## config.mk

```make
export PLATFORM = ihp-sg13g2
export DESIGN_NAME = fetch_unit
export DESIGN_NICKNAME = d
export VERILOG_FILES = /design/src/rtl/fetch_unit.sv
export SDC_FILE = /design/constraint.sdc
export NUM_CORES = 1
export LEC_CHECK = 0
export BUFFER_PORTS_ARGS = -buffer_cell sg13g2_buf_2
export CAP_MARGIN = 20
export CORE_AREA = 20 20 97 100
export DETAILED_ROUTE_END_ITERATION = 8
export DIE_AREA = 0 0 117 120
export PLACE_DENSITY = 0.71
export RECOVER_POWER = 25
export SYNTH_ARGS = -nofsm -noshare
export SYNTH_HDL_FRONTEND = slang
export SYNTH_SLANG_ARGS = --single-unit
```

## constraint.sdc

```tcl
create_clock -name clk -period 1.6 [get_ports clk]
set_input_delay 0.32 -clock clk [delete_from_list [all_inputs] [get_ports clk]]
set_output_delay 0.32 -clock clk [all_outputs]
set_load 0.02 [all_outputs]
```

## src/rtl/fetch_unit.sv

```systemverilog
// ----------------------------------------------------------------------------
// fetch_unit
//   Instruction-fetch sequencer sitting in front of a 1-cycle synchronous ROM.
//   The address driven on pc_out in cycle t returns on rom_inst in cycle t+1.
//   Issues one instruction per cycle, resolves JMP / taken BRC redirects
//   locally (one bubble to squash the wrong-path word), and supports stall,
//   start and a programmable end address.
//
// Ports
//   clk          system clock
//   reset        synchronous, active-high reset
//   start        IDLE -> RUN, or DONE -> IDLE; ignored in RUN/FILL
//   stall        downstream not ready; hold the currently issued instruction
//   branch_flag  branch condition, sampled while a BRC is issued
//   rom_inst     instruction word returned by the ROM
//   pc_out       address presented to the ROM
//   inst_out     issued instruction (straight from rom_inst)
//   inst_valid   inst_out is a valid issued instruction
//   inst_pc      address of inst_out
//   redirect     one-cycle pulse when a JMP / taken BRC is accepted
//   done         high while the run has finished
// ----------------------------------------------------------------------------
module fetch_unit #(
    parameter logic [7:0] START_PC = 8'd0,
    parameter logic [7:0] END_PC   = 8'd255
) (
    input  logic       clk,
    input  logic       reset,
    input  logic       start,
    input  logic       stall,
    input  logic       branch_flag,
    input  logic [8:0] rom_inst,
    output logic [7:0] pc_out,
    output logic [8:0] inst_out,
    output logic       inst_valid,
    output logic [7:0] inst_pc,
    output logic       redirect,
    output logic       done
);

    typedef enum logic [1:0] {IDLE, RUN, FILL, DONE} state_t;

    state_t     state;
    logic [7:0] fetch_pc;   // address currently being read from the ROM
    logic [7:0] issue_pc;   // address of the word now on rom_inst

    logic       is_jmp;
    logic       is_brc;
    logic       take;
    logic       redirect_now;
    logic [7:0] target;

    // Decode of the word being issued this cycle.
    // NOTE: every signal assigned in always_comb gets a value on every path
    // (defaults first), otherwise synthesis infers a latch.
    always_comb begin
        is_jmp = (rom_inst[8:6] == 3'b111);
        is_brc = (rom_inst[8:3] == 6'b010101);
        target = issue_pc + 8'd1 + {5'd0, rom_inst[2:0]};
        if (is_jmp) begin
            target = {rom_inst[5:0], 2'b00};
        end
        take         = is_jmp || (is_brc && branch_flag);
        // Stall wins, and a branch sitting at END_PC is never taken.
        redirect_now = (state == RUN) && !stall && (issue_pc != END_PC) && take;
    end

    // Reset forces the visible outputs idle in the same cycle it is raised,
    // not only after the next edge.
    always_comb begin
        inst_out   = rom_inst;
        inst_pc    = issue_pc;
        inst_valid = !reset && (state == RUN);
        done       = !reset && (state == DONE);
        redirect   = !reset && redirect_now;
        // Under stall the ROM re-reads the issued address so inst_out stays put.
        if (reset) begin
            pc_out = START_PC;
        end else if (state == RUN && stall) begin
            pc_out = issue_pc;
        end else begin
            pc_out = fetch_pc;
        end
    end

    // NOTE: sequential state uses non-blocking assignments so every register
    // samples the pre-edge values, independent of statement order.
    always_ff @(posedge clk) begin
        if (reset) begin
            state    <= IDLE;
            fetch_pc <= START_PC;
            issue_pc <= 8'd0;
        end else begin
            case (state)
                IDLE: begin
                    // Hold START_PC on the ROM so the first word is preloaded.
                    fetch_pc <= START_PC;
                    if (start) begin
                        state    <= RUN;
                        issue_pc <= START_PC;
                        fetch_pc <= START_PC + 8'd1;
                    end
                end
                RUN: begin
                    if (!stall) begin
                        if (issue_pc == END_PC) begin
                            state <= DONE;
                        end else if (take) begin
                            fetch_pc <= target;
                            state    <= FILL;
                        end else begin
                            issue_pc <= fetch_pc;
                            fetch_pc <= fetch_pc + 8'd1;
                        end
                    end
                end
                FILL: begin
                    // rom_inst holds the squashed wrong-path word; the target
                    // is already being read, so resume issuing next cycle.
                    state    <= RUN;
                    issue_pc <= fetch_pc;
                    fetch_pc <= fetch_pc + 8'd1;
                end
                DONE: begin
                    if (start) begin
                        fetch_pc <= START_PC;
                        state    <= IDLE;
                    end
                end
                default: state <= IDLE;
            endcase
        end
    end

endmodule

```

## ihp-sg13g2_excerpts/config.mk

```make
# From ihp-sg13g2/config.mk (excerpt)
# A value set with ?= is a default, which the design's own settings replace.
export DONT_USE_CELLS += \
sg13g2_lgcp_1 \
sg13g2_sighold \
sg13g2_slgcp_1 \
sg13g2_dfrbp_2
export MIN_ROUTING_LAYER    ?= Metal2
export MAX_ROUTING_LAYER    ?= Metal5
```

## ihp-sg13g2_excerpts/tech.lef

```lef
# From ihp-sg13g2/lef/sg13g2_tech.lef (excerpt)
LAYER Metal2
  TYPE ROUTING ;
  DIRECTION VERTICAL ;
  PITCH 0.48 ;
  WIDTH 0.20 ;
END Metal2
LAYER Metal3
  TYPE ROUTING ;
  DIRECTION HORIZONTAL ;
  PITCH 0.42 ;
  WIDTH 0.20 ;
END Metal3
LAYER Metal4
  TYPE ROUTING ;
  DIRECTION VERTICAL ;
  PITCH 0.48 ;
  WIDTH 0.20 ;
END Metal4
LAYER Metal5
  TYPE ROUTING ;
  DIRECTION HORIZONTAL ;
  PITCH 0.42 ;
  WIDTH 0.20 ;
END Metal5
# From ihp-sg13g2/lef/sg13g2_stdcell.lef (excerpt)
SITE CoreSite
  CLASS CORE ;
  SIZE 0.48 BY 3.78 ;
END CoreSite
```

## ihp-sg13g2_excerpts/setRC.tcl

```tcl
# From ihp-sg13g2/setRC.tcl (excerpt)
# Resistance in kohm and capacitance in pF, per um of wire. Final timing uses extracted values instead.
set_layer_rc -layer Metal2 -resistance 2.53519E-03 -capacitance 1.69121E-04
set_layer_rc -layer Metal3 -resistance 1.54329E-03 -capacitance 1.82832E-04
set_layer_rc -layer Metal4 -resistance 6.31424E-04 -capacitance 1.66454E-04
set_layer_rc -layer Metal5 -resistance 6.84051E-04 -capacitance 8.57431E-05
set_wire_rc -signal -resistance 2.07259E-03 -capacitance 1.73072E-04
set_wire_rc -clock -resistance 2.48603E-03 -capacitance 1.44812E-04
```

## ihp-sg13g2_excerpts/cells.lib

```liberty
/* Excerpt of the cell library that the flow read, with its values unchanged. Cells: for some kinds
   of gate, the type with the most total area after synthesis of run 1. Some cells of the worst
   setup path after layout of run 1 are included. Delay tables are given for some arcs of that path.
   Other cells, attributes and tables are omitted. */
/* ihp-sg13g2/lib/sg13g2_stdcell_typ_1p20V_25C.lib */
library (sg13g2_stdcell_typ_1p20V_25C) {
  delay_model : table_lookup;
  capacitive_load_unit (1,pf);
  leakage_power_unit : "1pW";
  time_unit : "1ns";
  voltage_unit : "1V";
  nom_temperature : 25;
  nom_voltage : 1.2;
  operating_conditions (sg13g2_stdcell_typ_1p20V_25C) {
    process : 1;
    temperature : 25;
    voltage : 1.2;
  }
  lu_table_template (TIMING_DELAY_7x7ds1) {
    variable_1 : input_net_transition;
    variable_2 : total_output_net_capacitance;
  }
  cell (sg13g2_dfrbpq_1) {
    area : 48.9888;
    cell_leakage_power : 510.516;
    pin (Q) {
      direction : "output";
      function : "IQ";
      timing () {
        related_pin : "CLK";
        timing_sense : non_unate;
        timing_type : rising_edge;
        cell_fall (TIMING_DELAY_7x7ds1) {
          index_1 ("0.0186, 0.0966, 0.174, 0.3294, 0.6408, 1.263, 2.5074");
          index_2 ("0.001, 0.0234, 0.039, 0.0648, 0.108, 0.18, 0.3");
          values ( \
            "0.154285, 0.209118, 0.243731, 0.300859, 0.396453, 0.555453, 0.820278", \
            "0.191894, 0.246853, 0.281603, 0.338701, 0.434144, 0.593605, 0.857955", \
            "0.217177, 0.272107, 0.306819, 0.363899, 0.459339, 0.618299, 0.883161", \
            "0.253708, 0.308658, 0.343414, 0.400468, 0.495945, 0.654813, 0.919667", \
            "0.304544, 0.359502, 0.394272, 0.451322, 0.546755, 0.705678, 0.97054", \
            "0.373717, 0.428682, 0.463415, 0.520528, 0.615938, 0.774976, 1.03977", \
            "0.460282, 0.51517, 0.549932, 0.607023, 0.702482, 0.861511, 1.12629" \
          );
        }
      }
    }
    pin (CLK) {
      direction : "input";
      capacitance : 0.00276968;
    }
    pin (D) {
      direction : "input";
      capacitance : 0.00141962;
    }
    pin (RESET_B) {
      direction : "input";
      capacitance : 0.00508666;
    }
    ff (IQ,IQN) {
      clear : "RESET_B'";
      clocked_on : "CLK";
      next_state : "D";
    }
  }
  cell (sg13g2_nand2_1) {
    area : 7.2576;
    cell_leakage_power : 81.2456;
    pin (Y) {
      direction : "output";
      function : "!(A*B)";
      timing () {
        related_pin : "B";
        timing_sense : negative_unate;
        timing_type : combinational;
        cell_fall (TIMING_DELAY_7x7ds1) {
          index_1 ("0.0186, 0.0966, 0.174, 0.3294, 0.6408, 1.263, 2.5074");
          index_2 ("0.001, 0.0234, 0.039, 0.0648, 0.108, 0.18, 0.3");
          values ( \
            "0.0350609, 0.128175, 0.191859, 0.297118, 0.473446, 0.766725, 1.25585", \
            "0.0596944, 0.16506, 0.229528, 0.335047, 0.5114, 0.805367, 1.2942", \
            "0.0739712, 0.196359, 0.264002, 0.370969, 0.547623, 0.84148, 1.33094", \
            "0.0923331, 0.247586, 0.323694, 0.43819, 0.618674, 0.913244, 1.40263", \
            "0.116725, 0.327295, 0.421046, 0.55329, 0.750662, 1.05624, 1.54838", \
            "0.151386, 0.445147, 0.56843, 0.735453, 0.970356, 1.31214, 1.83084", \
            "0.202186, 0.606791, 0.781096, 1.00635, 1.30755, 1.72415, 2.31785" \
          );
        }
      }
    }
    pin (A) {
      direction : "input";
      capacitance : 0.00288593;
    }
    pin (B) {
      direction : "input";
      capacitance : 0.00297812;
    }
  }
  cell (sg13g2_nor2_1) {
    area : 7.2576;
    pin (Y) {
      direction : "output";
      function : "!(A+B)";
      timing () {
        related_pin : "B";
        timing_sense : negative_unate;
        timing_type : combinational;
        cell_rise (TIMING_DELAY_7x7ds1) {
          index_1 ("0.0186, 0.0966, 0.174, 0.3294, 0.6408, 1.263, 2.5074");
          index_2 ("0.001, 0.0234, 0.039, 0.0648, 0.108, 0.18, 0.3");
          values ( \
            "0.0354437, 0.167884, 0.257977, 0.406183, 0.654438, 1.06774, 1.75696", \
            "0.0583183, 0.203188, 0.293381, 0.442158, 0.690831, 1.10461, 1.79402", \
            "0.0706742, 0.236449, 0.327929, 0.476635, 0.725244, 1.14, 1.82824", \
            "0.0875366, 0.294866, 0.395804, 0.54924, 0.798443, 1.21217, 1.90141", \
            "0.110238, 0.382659, 0.507416, 0.682432, 0.944948, 1.36212, 2.05097", \
            "0.139966, 0.503209, 0.664244, 0.885028, 1.19355, 1.64636, 2.34522", \
            "0.178398, 0.659607, 0.878351, 1.16965, 1.5666, 2.11326, 2.89652" \
          );
        }
      }
    }
    pin (A) {
      direction : "input";
      capacitance : 0.00304068;
    }
    pin (B) {
      direction : "input";
      capacitance : 0.00291906;
    }
  }
  cell (sg13g2_o21ai_1) {
    area : 9.072;
    cell_leakage_power : 126.64;
    pin (Y) {
      direction : "output";
      function : "!((A1+A2)*B1)";
    }
    pin (A1) {
      direction : "input";
      capacitance : 0.00337155;
    }
    pin (A2) {
      direction : "input";
      capacitance : 0.0033406;
    }
    pin (B1) {
      direction : "input";
      capacitance : 0.00320963;
    }
  }
}
```

======== Word level (Yosys, flattened, before mapping) ========
Index checks and enable logic that the tools add are counted.
operators by class
  equality and inequality tests ........... 13
  mux-type cells .......................... 19
  add/sub/neg operators ................... 3
  reductions and logical operators ........ 16
operators with widths
  kind                                                                      number
  8-bit two-way mux                                                         10
  8-bit case mux with 4 select lines                                        1
  8-bit case mux with 3 select lines                                        1
  8-bit by 1-bit adder with 8-bit output (second input constant)            2
  2-bit two-way mux                                                         5
  2-bit inequality test (second input constant)                             5
  8-bit by 3-bit adder with 8-bit output                                    1
  8-bit == test (second input constant)                                     1
  1-bit logical AND                                                         8
  8-bit inequality test (second input constant)                             1
  2-bit case mux with 4 select lines                                        1
  6-bit by 5-bit == test with 1-bit output (second input constant)          1
  5-bit AND reduction                                                       1
  2-bit == test (second input constant)                                     2
  4-bit AND reduction                                                       1
  3-bit == test (second input constant)                                     1
  3-bit by 2-bit inequality test with 1-bit output (second input constant)  1
  3-bit AND reduction                                                       1
  3-bit nonzero test                                                        1
  2-bit by 1-bit == test with 1-bit output (second input constant)          1
  1-bit logical NOT                                                         2
  2-bit logical NOT                                                         1
  1-bit logical OR                                                          1
  1-bit two-way mux                                                         1
word-level totals
  output and inout port bits .............. 28
  register bits after elaboration ......... 18

======== Depth between registers and ports, before layout ========
Gate-level depths: netlist of run 1.
  word-level depth ........................ 7
  depth in mapped cells ................... 8
  gate-level depth less buffers ........... 6

======== Worst setup path after synthesis of run 1 ========
No wires, ideal clock.
  path kind ............................... input -> output
  from .................................... in rom_inst[3]
  to ...................................... out redirect
  data arrival time ....................... 1.015 ns
  stages .................................. 4
  data required time ...................... 1.280 ns
  setup slack ............................. 0.265 ns
  buffers on the path ..................... 0
  cells stage by stage .................... nor2b_1 > nand4_1 > and2_1 > nor4_1
between the ends
  longest elaborated chain between the ends .. 5
RTL lines
  element                                   line  text
  start, declared                           32    input logic [8:0] rom_inst,
  6-bit by 5-bit == test with 1-bit output  58    is_brc = (rom_inst[8:3] == 6'b010101);
  1-bit logical AND                         63    take = is_jmp || (is_brc && branch_flag);
  1-bit logical OR                          63
  1-bit logical AND                         65    redirect_now = (state == RUN) && !stall && (issue_pc != END_PC) && take;
  1-bit logical AND                         75    redirect = !reset && redirect_now;
  end, declared                             37    output logic redirect,
No other way between the ends.

======== Worst setup path in the final report of run 1 ========
  from .................................... reg state[1]
  to ...................................... out pc_out[2]
between the ends
  longest elaborated chain between the ends .. 4
RTL lines
  element                                   line  text
  start, declared                           43    state_t state;
  start signal, assigned                    90    state <= IDLE;
  start signal, assigned                    99    state <= RUN;
  start signal, assigned                    107   state <= DONE;
  2-bit by 1-bit == test with 1-bit output  79    end else if (state == RUN && stall) begin
  1-bit logical AND                         79
  8-bit two-way mux                         79
  8-bit two-way mux                         77    if (reset) begin
  end, declared                             33    output logic [7:0] pc_out,
No other way between the ends.

======== The excerpt's cells in the synthesized netlist of run 1 ========
cells by type
  cell                           number  area of all instances (um^2)
  dfrbpq_1                       18      881.8
  o21ai_1                        24      217.7
  nand2_1                        24      174.2
  nor2_1                         18      130.6
  types not in the excerpt (24)  140     1424.1
  total                          224     2828.4

======== Cell delays on the worst setup path of the routed design of run 1 ========
Extracted parasitics: loads include the wires, and delays are computed at the effective capacitance, not at the whole load.
launch
  path kind ............................... register -> output
  launch clock arrival .................... 0.1918 ns
arc by arc
  cell      timing arc  edges         wire delay to the input (ns)  input slew (ns)  fanout  load (pF)  cell delay (ns)  arrival at the output (ns)
  dfrbpq_1  CLK to Q    rise to fall  0.0000                        0.0458           8       0.0330     0.2431           0.4350
  nand2b_2  A_N to Y    fall to fall  0.0004                        0.1064           6       0.0252     0.1808           0.6161
  nor2_1    B to Y      fall to rise  0.0003                        0.1006           1       0.0037     0.0766           0.6929
  buf_2     A to X      rise to rise  0.0000                        0.0631           8       0.0436     0.1422           0.8352
  nand2_1   B to Y      rise to fall  0.0012                        0.0979           1       0.0042     0.0749           0.9113
  a21oi_1   A1 to Y     fall to rise  0.0000                        0.0530           1       0.0069     0.0939           1.0052
  buf_2     A to X      rise to rise  0.0001                        0.0842           1       0.0231     0.1217           1.1269
at the end point
  data arrival time ....................... 1.1272 ns
  data required time ...................... 1.2800 ns
  setup slack ............................. 0.1528 ns

==> impl_metrics.ini, run 1 <==
[outcome]
status = complete, no violations

[timing]
finalSetupViolCount = 0
tightest_slew_ns = 0.299
setup-tns-final_ns = 0
finClkSkew_ns = 0.00719
finalCritPeriodShare_pct = 90.5
min_period_ns = 1.45
worst_slack_ns = 0.153
hold_viol_final = 0
rsz0062_at_grt = no
drv_fanout = 0
slew_headroom_pct = 88.1
max_clock_freq_mhz = 691
final_max_slew_viol_count = 0

[placement]
dp_hpwl_um = 5300
numPortBuffers = 41
routabilityCongestion = 0.547
pre_cts_slack_ns = 0.169

[yosys]
synth-xor-area-share_pct = 4.62
yosys_warnings = 1
synth-compound-area-share_pct = 18.1
yosys.area_share.simple_pct = 33.9
synthFlopType = dfrbpq_1
syn_area_per_cell_um2 = 12.6
syn_area_um2 = 2830
synth_mux_area_share_pct = 5.13
ys_ff_latch = 18
synth.area.top_cells = dfrbpq_1, o21ai_1, nand2_1
yosysTopAreaCell = dfrbpq_1
synth_comb_area_leader = simple AND/OR/NAND/NOR gates
ys_seq_area_share_pct = 31.2
synth_cell_type_count = 28
synthCells = 224
synth_top_cell_area_share_pct = 31.2
synth.top_cells.by_count = nand2_1, o21ai_1, and2_1, dfrbpq_1, nor2_1

[critical_path]
path_max_fanout = 8
cp-start-kind = register
startpoint = state[1]$_SDFFE_PP0P_
reg2reg_from = inst_pc[6]$_SDFFE_PP0P_
crit_path_end_kind = output port
path_class = reg -> out
cp.required_ns = 1.28
arrival_ns = 1.13

[grt]
grt_pass1_vias = 1695
grt_max_degree = 9
grt_pass1_wl_um = 10800
gr-usage-all-layers_pct = 6.77
antenna_found_initial = 0
grt-ovfl-total = 0

[layout]
antenna_cells = 0
nFillCells = 339
final_util_pct = 58.8
fin_nets = 306
multi_input_area_um2 = 1750
regArea_um2 = 882
area_delta_synth_final_pct = 20.6
drive_gt1_share_pct = 14.0

[clocking]
cts_tree = done
numCtsBuffers = 5
clk_path_buf_depth = 2
insertion_delay_ns = 0.19
cts_setup_buffers = 0
cts.sink_count = 18
clkSlewWorstSetupHoldPaths_ns = 0.05
cts_resized = 0
clockRootBuffer = buf_4
cts_max_level = 2
cts-hold-fix-buffers = 0

[die]
die-area_um2 = 14000
dieWidth_um = 117
start_util_pct = 48.7
die_h_um = 120
core.rowCount = 20
io_pins = 42
core_um2 = 5810
tapCellCount = 0

[power]
powerDensity_nw_per_um2 = 306
p_leak_uw = 0.161
ir_worst_vdd_mv = 4.14

[min_path]
hp-class = in -> reg
min_from = stall

[route]
drcViolationCount = 0
drt-initial-drc-count = 84
wire_per_inst_um = 22.6
ant_nets = 0
vias_per_cell = 5.65
drt_wl_total_um = 6590
firstDrtPassIters = 4
vias = 1649

[job]
drv_cap = 0
worst paths after layout:
kind,to,slack (ns),depth (start not counted)
setup / recovery,pc_out[2],0.15,6
hold / removal,state[1]$_SDFFE_PP0P_,0.37,4
setup reg to reg,inst_pc[3]$_SDFFE_PP0P_,0.19,7
hold reg to reg,fetch_pc[2]$_SDFFE_PP0P_,0.39,2
report_power, final:
part | total [uW] | switching, uW | internal (uW)
clock network | 238 | 119 | 119
logic | 179 | 109 | 70.2
registers | 628 | 9.00 | 619
total | 1040 | 236 | 808
state kept, by name (all words and copies together) (netlist names):
signal	cells
fetch_pc	8
inst_pc	8
state	2
metrics by stage:
stage | power (uW) | cell area [um^2] | std cells | hold WS (ns)
2_1_floorplan | 759 | 2950 | 241 | 0.315
5_1_grt | 1090 | 3410 | 292 | 0.384
3_5_place_dp | 812 | 3340 | 285 | 0.384
6_report | 1040 | 3410 | 292 | 0.368
4_1_cts | 1050 | 3420 | 292 | 0.363
3_3_place_gp | 811 | 3340 | 285 | 0.357
logic make-up after synthesis:
group           count (synthesis)
simple gates                  109
xor+xnor                        9
compound gates                 52
buf+inv                        27
other cells                     1
mux                             8
flops                          18
cell type report:
cell class	instances	area share, %
Tie cell	18	3.83
Timing Repair Buffer	63	15.2
Inverter	8	1.28
Multi-Input combinational cell	178	51.4
Clock buffer	5	2.13
Sequential cell	18	25.9
Clock inverter	2	0.319
critical path, stage by stage, from the launching register on:
cell	delay (ns)
dfrbpq_1	0.24
nand2b_2	0.18
nor2_1	0.08
buf_2	0.14
nand2_1	0.07
a21oi_1	0.09
buf_2	0.12
routing by layer:
layer	up-vias	wire (um)	global-route usage [%]
Metal5	-	0	0
Metal4	0	114	0
Metal3	25	2940	10.5
Metal2	736	3530	17.6
Metal1	888	-	-
placed cells by master (no fill, tap or decap):
cell type,netlist,final
nand3_1,8,8
nor2b_1,15,15
buf_2,3,33
nand2b_2,0,1
nor2_1,18,18
tiehi,1,18
xor2_1,4,4
and4_1,2,2
xnor2_1,5,5
nand3b_1,2,2
a21o_1,5,5
buf_1,15,30
inv_1,8,10
nand2_2,0,1
nand2_1,24,23
and3_1,3,3
buf_4,1,5
and2_1,18,18
nand2b_1,6,5
and2_2,1,1
nand4_1,6,6
a221oi_1,2,2
a22oi_1,6,6
mux2_1,8,8
a21oi_1,15,15
nor3_1,3,3
o21ai_1,24,24
nor4_1,2,2
dfrbpq_1,18,18
or2_1,1,1
No activity file was read; power rests on OpenSTA's default activity.
==> run 2: changes to the inputs <==
--- a/config.mk
+++ b/config.mk
@@ -7,9 +7,10 @@
 export LEC_CHECK = 0
 export BUFFER_PORTS_ARGS = -buffer_cell sg13g2_buf_2
 export CAP_MARGIN = 20
-export CORE_AREA = 20 20 97 100
+export CORE_AREA = 24 24 101 104
+export CTS_BUF_LIST = sg13g2_buf_16
 export DETAILED_ROUTE_END_ITERATION = 8
-export DIE_AREA = 0 0 117 120
+export DIE_AREA = 0 0 125 128
 export PLACE_DENSITY = 0.71
 export RECOVER_POWER = 25
 export SYNTH_ARGS = -nofsm -noshare
==> run 2 against run 1 <==
Routed wire length rose by 6.2%. Clock skew fell by 0.0060 ns. Setup slack got worse by 0.067 ns. Count of clock-buffer cells in the layout did not move. Via count rose by 3.2%. Register-to-register slack got worse by 0.10 ns. Critical endpoint is now inst_pc[5]$_SDFFE_PP0P_.
==> impl_metrics.ini, run 2 (synthesis gave the netlist of run 1 again) <==
[outcome]
status = complete, no violations

[route]
vias = 1701
ant_nets = 0
drt-initial-drc-count = 119
wire_per_inst_um = 24.1
drcViolationCount = 0
vias_per_cell = 5.85
drt_wl_total_um = 7000
firstDrtPassIters = 4

[layout]
multi_input_area_um2 = 1750
nFillCells = 352
drive_gt1_share_pct = 12.7
regArea_um2 = 882
fin_nets = 305
final_util_pct = 61.1
area_delta_synth_final_pct = 25.4
layout_common_cells = buf_1, buf_2, o21ai_1, nand2_1
final_common_cell = buf_1
final_cells = 291
antenna_cells = 0

[min_path]
hp-class = reg -> reg

[timing]
final_max_slew_viol_count = 0
finalCritPeriodShare_pct = 94.6
drv_fanout = 0
max_clock_freq_mhz = 661
tightest_slew_ns = 0.333
rsz0062_at_grt = no
finClkSkew_ns = 0.00120
min_period_ns = 1.51
slew_headroom_pct = 86.7
finalSetupViolCount = 0
setup-tns-final_ns = 0
whs_ns = 0.369
hold_viol_final = 0

[critical_path]
arrival_ns = 1.53
startpoint = inst_pc[5]$_SDFFE_PP0P_
r2r_end = inst_pc[5]$_SDFFE_PP0P_
cp-start-kind = register
crit_end = inst_pc[5]$_SDFFE_PP0P_
crit_path_end_kind = register
reg2regPathDepth = 6
rrSetupSlack_ns = 0.09
cp.required_ns = 1.61
path_class = reg -> reg
reg2reg_from = inst_pc[5]$_SDFFE_PP0P_
path_max_fanout = 8

[clocking]
insertion_delay_ns = 0.13
clkSlewWorstSetupHoldPaths_ns = 0.02
numCtsBuffers = 5
cts-hold-fix-buffers = 0
clockRootBuffer = buf_16
cts.sink_count = 18
cts_tree = done
cts_max_level = 2
clk_path_buf_depth = 2

[die]
dieWidth_um = 125
die_h_um = 128
io_pins = 42
die-area_um2 = 16000
core_um2 = 5810
core.rowCount = 20
start_util_pct = 48.7
tapCellCount = 0

[grt]
gr-usage-all-layers_pct = 6.15
grt-ovfl-total = 0
grt_pass1_vias = 1668
grt_max_degree = 9
grt_pass1_wl_um = 10700
antenna_found_initial = 0

[placement]
numPortBuffers = 41
placed_cells = 284
dp_hpwl_um = 5520
routabilityCongestion = 0.537

[power]
p_leak_uw = 0.154
power_uw = 1430
ir_worst_vdd_mv = 3.74
powerDensity_nw_per_um2 = 404

[job]
drv_cap = 0
[run 2: cell types whose count changed in the layout (fill, tap and decap cells not counted), sizes merged]
| cell | change |
|---|---|
| buf | -1 |
[run 2: worst min path at each step]
| stage | from | to | slack (ns) | cells past startpoint |
|---|---|---|---|---|
| floorplan | fetch_pc[2]$_SDFFE_PP0P_ | fetch_pc[2]$_SDFFE_PP0P_ | 0.31 | 2 |
| global placement | fetch_pc[2]$_SDFFE_PP0P_ | fetch_pc[2]$_SDFFE_PP0P_ | 0.36 | 2 |
| detailed placement | fetch_pc[2]$_SDFFE_PP0P_ | fetch_pc[2]$_SDFFE_PP0P_ | 0.36 | 2 |
| CTS | fetch_pc[2]$_SDFFE_PP0P_ | fetch_pc[2]$_SDFFE_PP0P_ | 0.37 | 2 |
| global route | fetch_pc[2]$_SDFFE_PP0P_ | fetch_pc[2]$_SDFFE_PP0P_ | 0.38 | 2 |
| finish | fetch_pc[2]$_SDFFE_PP0P_ | fetch_pc[2]$_SDFFE_PP0P_ | 0.37 | 2 |
[run 2: stage by stage]
step | worst slack, ns | area [um^2]
floorplan | 0.265 | 2950
detailed placement | 0.0573 | 3330
finish | 0.0861 | 3550
CTS | 0.0822 | 3560
global placement | 0.132 | 3330
global route | 0.00692 | 3550
[run 2: power by group]
part           switching, uW  internal, uW
combinational            108          68.1
sequential              8.90           622
clock                    166           458
total                    283          1150
[run 2: worst max-delay path, cell delays in order (launching register included)]
cell      delay (ns)
dfrbpq_1        0.18
nand4_1         0.23
o21ai_1         0.21
o21ai_1         0.12
and2_2          0.13
nand2b_1        0.31
mux2_1          0.22
[run 2: layout make-up]
cell class	count	share of cell area, %
multi-input combinational	178	49.3
sequential	18	24.9
timing repair buffer	62	14.2
clock buffer	5	6.39
tie	18	3.68
inverter	8	1.23
clock inverter	2	0.307
[run 2: timing repair]
action                                  in CTS  in global routing
endpoints found under the setup margin       0                  3
resized for setup                            0                  1
setup buffers                                0                  0
[run 2: metal layers]
metal / global-route usage, % / vias to the layer above / wire (um)
Metal5: 0 / - / 0
Metal3: 9.51 / 65 / 3210
Metal1: - / 888 / -
Metal2: 15.7 / 748 / 3430
Metal4: 0.209 / 0 / 361
==> run 3: changes to the inputs <==
==> constraint.sdc (replaced) <==
create_clock -name clk -period 1.6 [get_ports clk]
set_input_delay 0.16 -clock clk [delete_from_list [all_inputs] [get_ports clk]]
set_output_delay 0.16 -clock clk [all_outputs]
set_load 0.02 [all_outputs]
==> run 3 against run 2 <==
Total power is essentially flat. Critical endpoint is now inst_pc[7]$_SDFFE_PP0P_. Largest cell class unchanged. Sequential share of layout area shrank 0.076 points. Highest routed layer unchanged. Sequential power hardly changed. Fmax up 3.0%.
==> impl_metrics.ini, run 3 (synthesis gave the netlist of run 1 again) <==
[min_path]
hp-class = in -> reg
hold_depth = 4

[timing]
hold_viol_final = 0
final_max_slew_viol_count = 0
finClkSkew_ns = 0.00146
finalSetupViolCount = 0
rsz0062_at_grt = no
min_period_ns = 1.47
drv_fanout = 0
finalCritPeriodShare_pct = 91.9
slew_headroom_pct = 87.5
setup-tns-final_ns = 0
tightest_slew_ns = 0.314
max_clock_freq_mhz = 680
worst_slack_ns = 0.130

[critical_path]
max_stage_delay_ns = 0.30
critical_path_depth = 6
rrSetupSlack_ns = 0.13
path_max_fanout = 8
crit_family = simple AND/OR/NAND/NOR gates
path_cells = nand4_1 -> o21ai_1 -> o21ai_1 -> and2_2 -> nand2b_1 -> mux2_1
cp.required_ns = 1.61
cp-start-kind = register
startpoint = inst_pc[6]$_SDFFE_PP0P_
reg2reg_from = inst_pc[6]$_SDFFE_PP0P_
arrival_ns = 1.48
reg2regPathDepth = 6
r2r_end = inst_pc[7]$_SDFFE_PP0P_
crit_end = inst_pc[7]$_SDFFE_PP0P_
critPathSlowestCell = nand2b_1
critPathBufInv = 0
path_common_cell = o21ai_1
path_class = reg -> reg
crit_path_end_kind = register

[power]
ir_worst_vdd_mv = 3.69
power_uw = 1430
p_leak_uw = 0.154
powerDensity_nw_per_um2 = 403

[placement]
post_dp_cell_area_um2 = 3330
pre_cts_slack_ns = 0.132
routabilityCongestion = 0.540
dp_hpwl_um = 5510
numPortBuffers = 41

[grt]
grt_pass1_wl_um = 10900
grt_max_degree = 9
gr-usage-all-layers_pct = 6.19
antenna_found_initial = 0
grt-ovfl-total = 0
grt_pass1_vias = 1669

[die]
die_h_um = 128
core_um2 = 5810
tapCellCount = 0
die-area_um2 = 16000
dieWidth_um = 125
core.rowCount = 20
io_pins = 42
start_util_pct = 48.7

[layout]
drive_gt1_share_pct = 12.3
antenna_cells = 0
area_delta_synth_final_pct = 25.8
fin_area_um2 = 3560
layout_common_cells = buf_1, buf_2, nand2_1, o21ai_1
fin_nets = 307
final_common_cell = buf_1

[clocking]
clockRootBuffer = buf_16
clk_path_buf_depth = 2
clkSlewWorstSetupHoldPaths_ns = 0.02
cts.sink_count = 18
insertion_delay_ns = 0.13
cts_max_level = 2
cts_tree = done
cts-hold-fix-buffers = 0
numCtsBuffers = 5

[outcome]
status = complete, no violations

[route]
vias_per_cell = 5.60
vias = 1642
wire_per_inst_um = 23.6
drt_wl_total_um = 6910
drcViolationCount = 0
drt-initial-drc-count = 96
firstDrtPassIters = 4
ant_nets = 0

[job]
drv_cap = 0
==> run 3: changes by cell type in the layout (fill, tap and decap cells not counted), sizes merged <==
cell	previous run	this run
buf	67	69
==> run 3: metal layers <==
layer,GRT usage [%],up-vias,routed length (um)
Metal2,15.4,719,3580
Metal5,0,-,0
Metal3,9.99,32,3190
Metal4,0.0894,0,135
Metal1,-,891,-
==> run 3: cell type report <==
cell class	count	area (um^2)
Fill cell	347	2250
Multi-Input combinational cell	178	1750
Sequential cell	18	882
Timing Repair Buffer	64	519
Clock buffer	5	227
Tie cell	18	131
Inverter	8	43.5
Clock inverter	2	10.9
==> run 3: timing repair <==
action / CTS / global route
endpoints found under the setup margin: 0 / 8
setup buffers: 0 / 1
resized for setup: 0 / 0
==> run 3: how the worst min path moves through the flow <==
stage | from | end | slack (ns)
floorplan | start | state[0]$_SDFFE_PP0P_ | 0.30
global placement | fetch_pc[2]$_SDFFE_PP0P_ | fetch_pc[2]$_SDFFE_PP0P_ | 0.37
detailed placement | fetch_pc[1]$_SDFFE_PP0P_ | fetch_pc[1]$_SDFFE_PP0P_ | 0.37
CTS | stall | state[1]$_SDFFE_PP0P_ | 0.25
global route | stall | state[1]$_SDFFE_PP0P_ | 0.26
finish | stall | state[1]$_SDFFE_PP0P_ | 0.25
==> run 3: tightest hold or removal path: cells and delay by family <==
family	cells	cell delay, ns
simple gates	3	0.13
buf+inv	1	0.06
==> run 3: power by group <==
group | switching [uW] | total [uW] | internal, uW
registers | 8.83 | 631 | 622
logic | 109 | 179 | 69.6
clock network | 165 | 623 | 458
total | 283 | 1430 | 1150
==> run 3: through the flow <==
step / util, % / instances / hold slack, ns
final: 61.3 / 293 / 0.254
after global routing: 61.3 / 293 / 0.263
after CTS: 61.5 / 292 / 0.246
after detailed placement: 57.4 / 285 / 0.374
after global placement: 57.4 / 285 / 0.371
after floorplan: - / 241 / 0.305
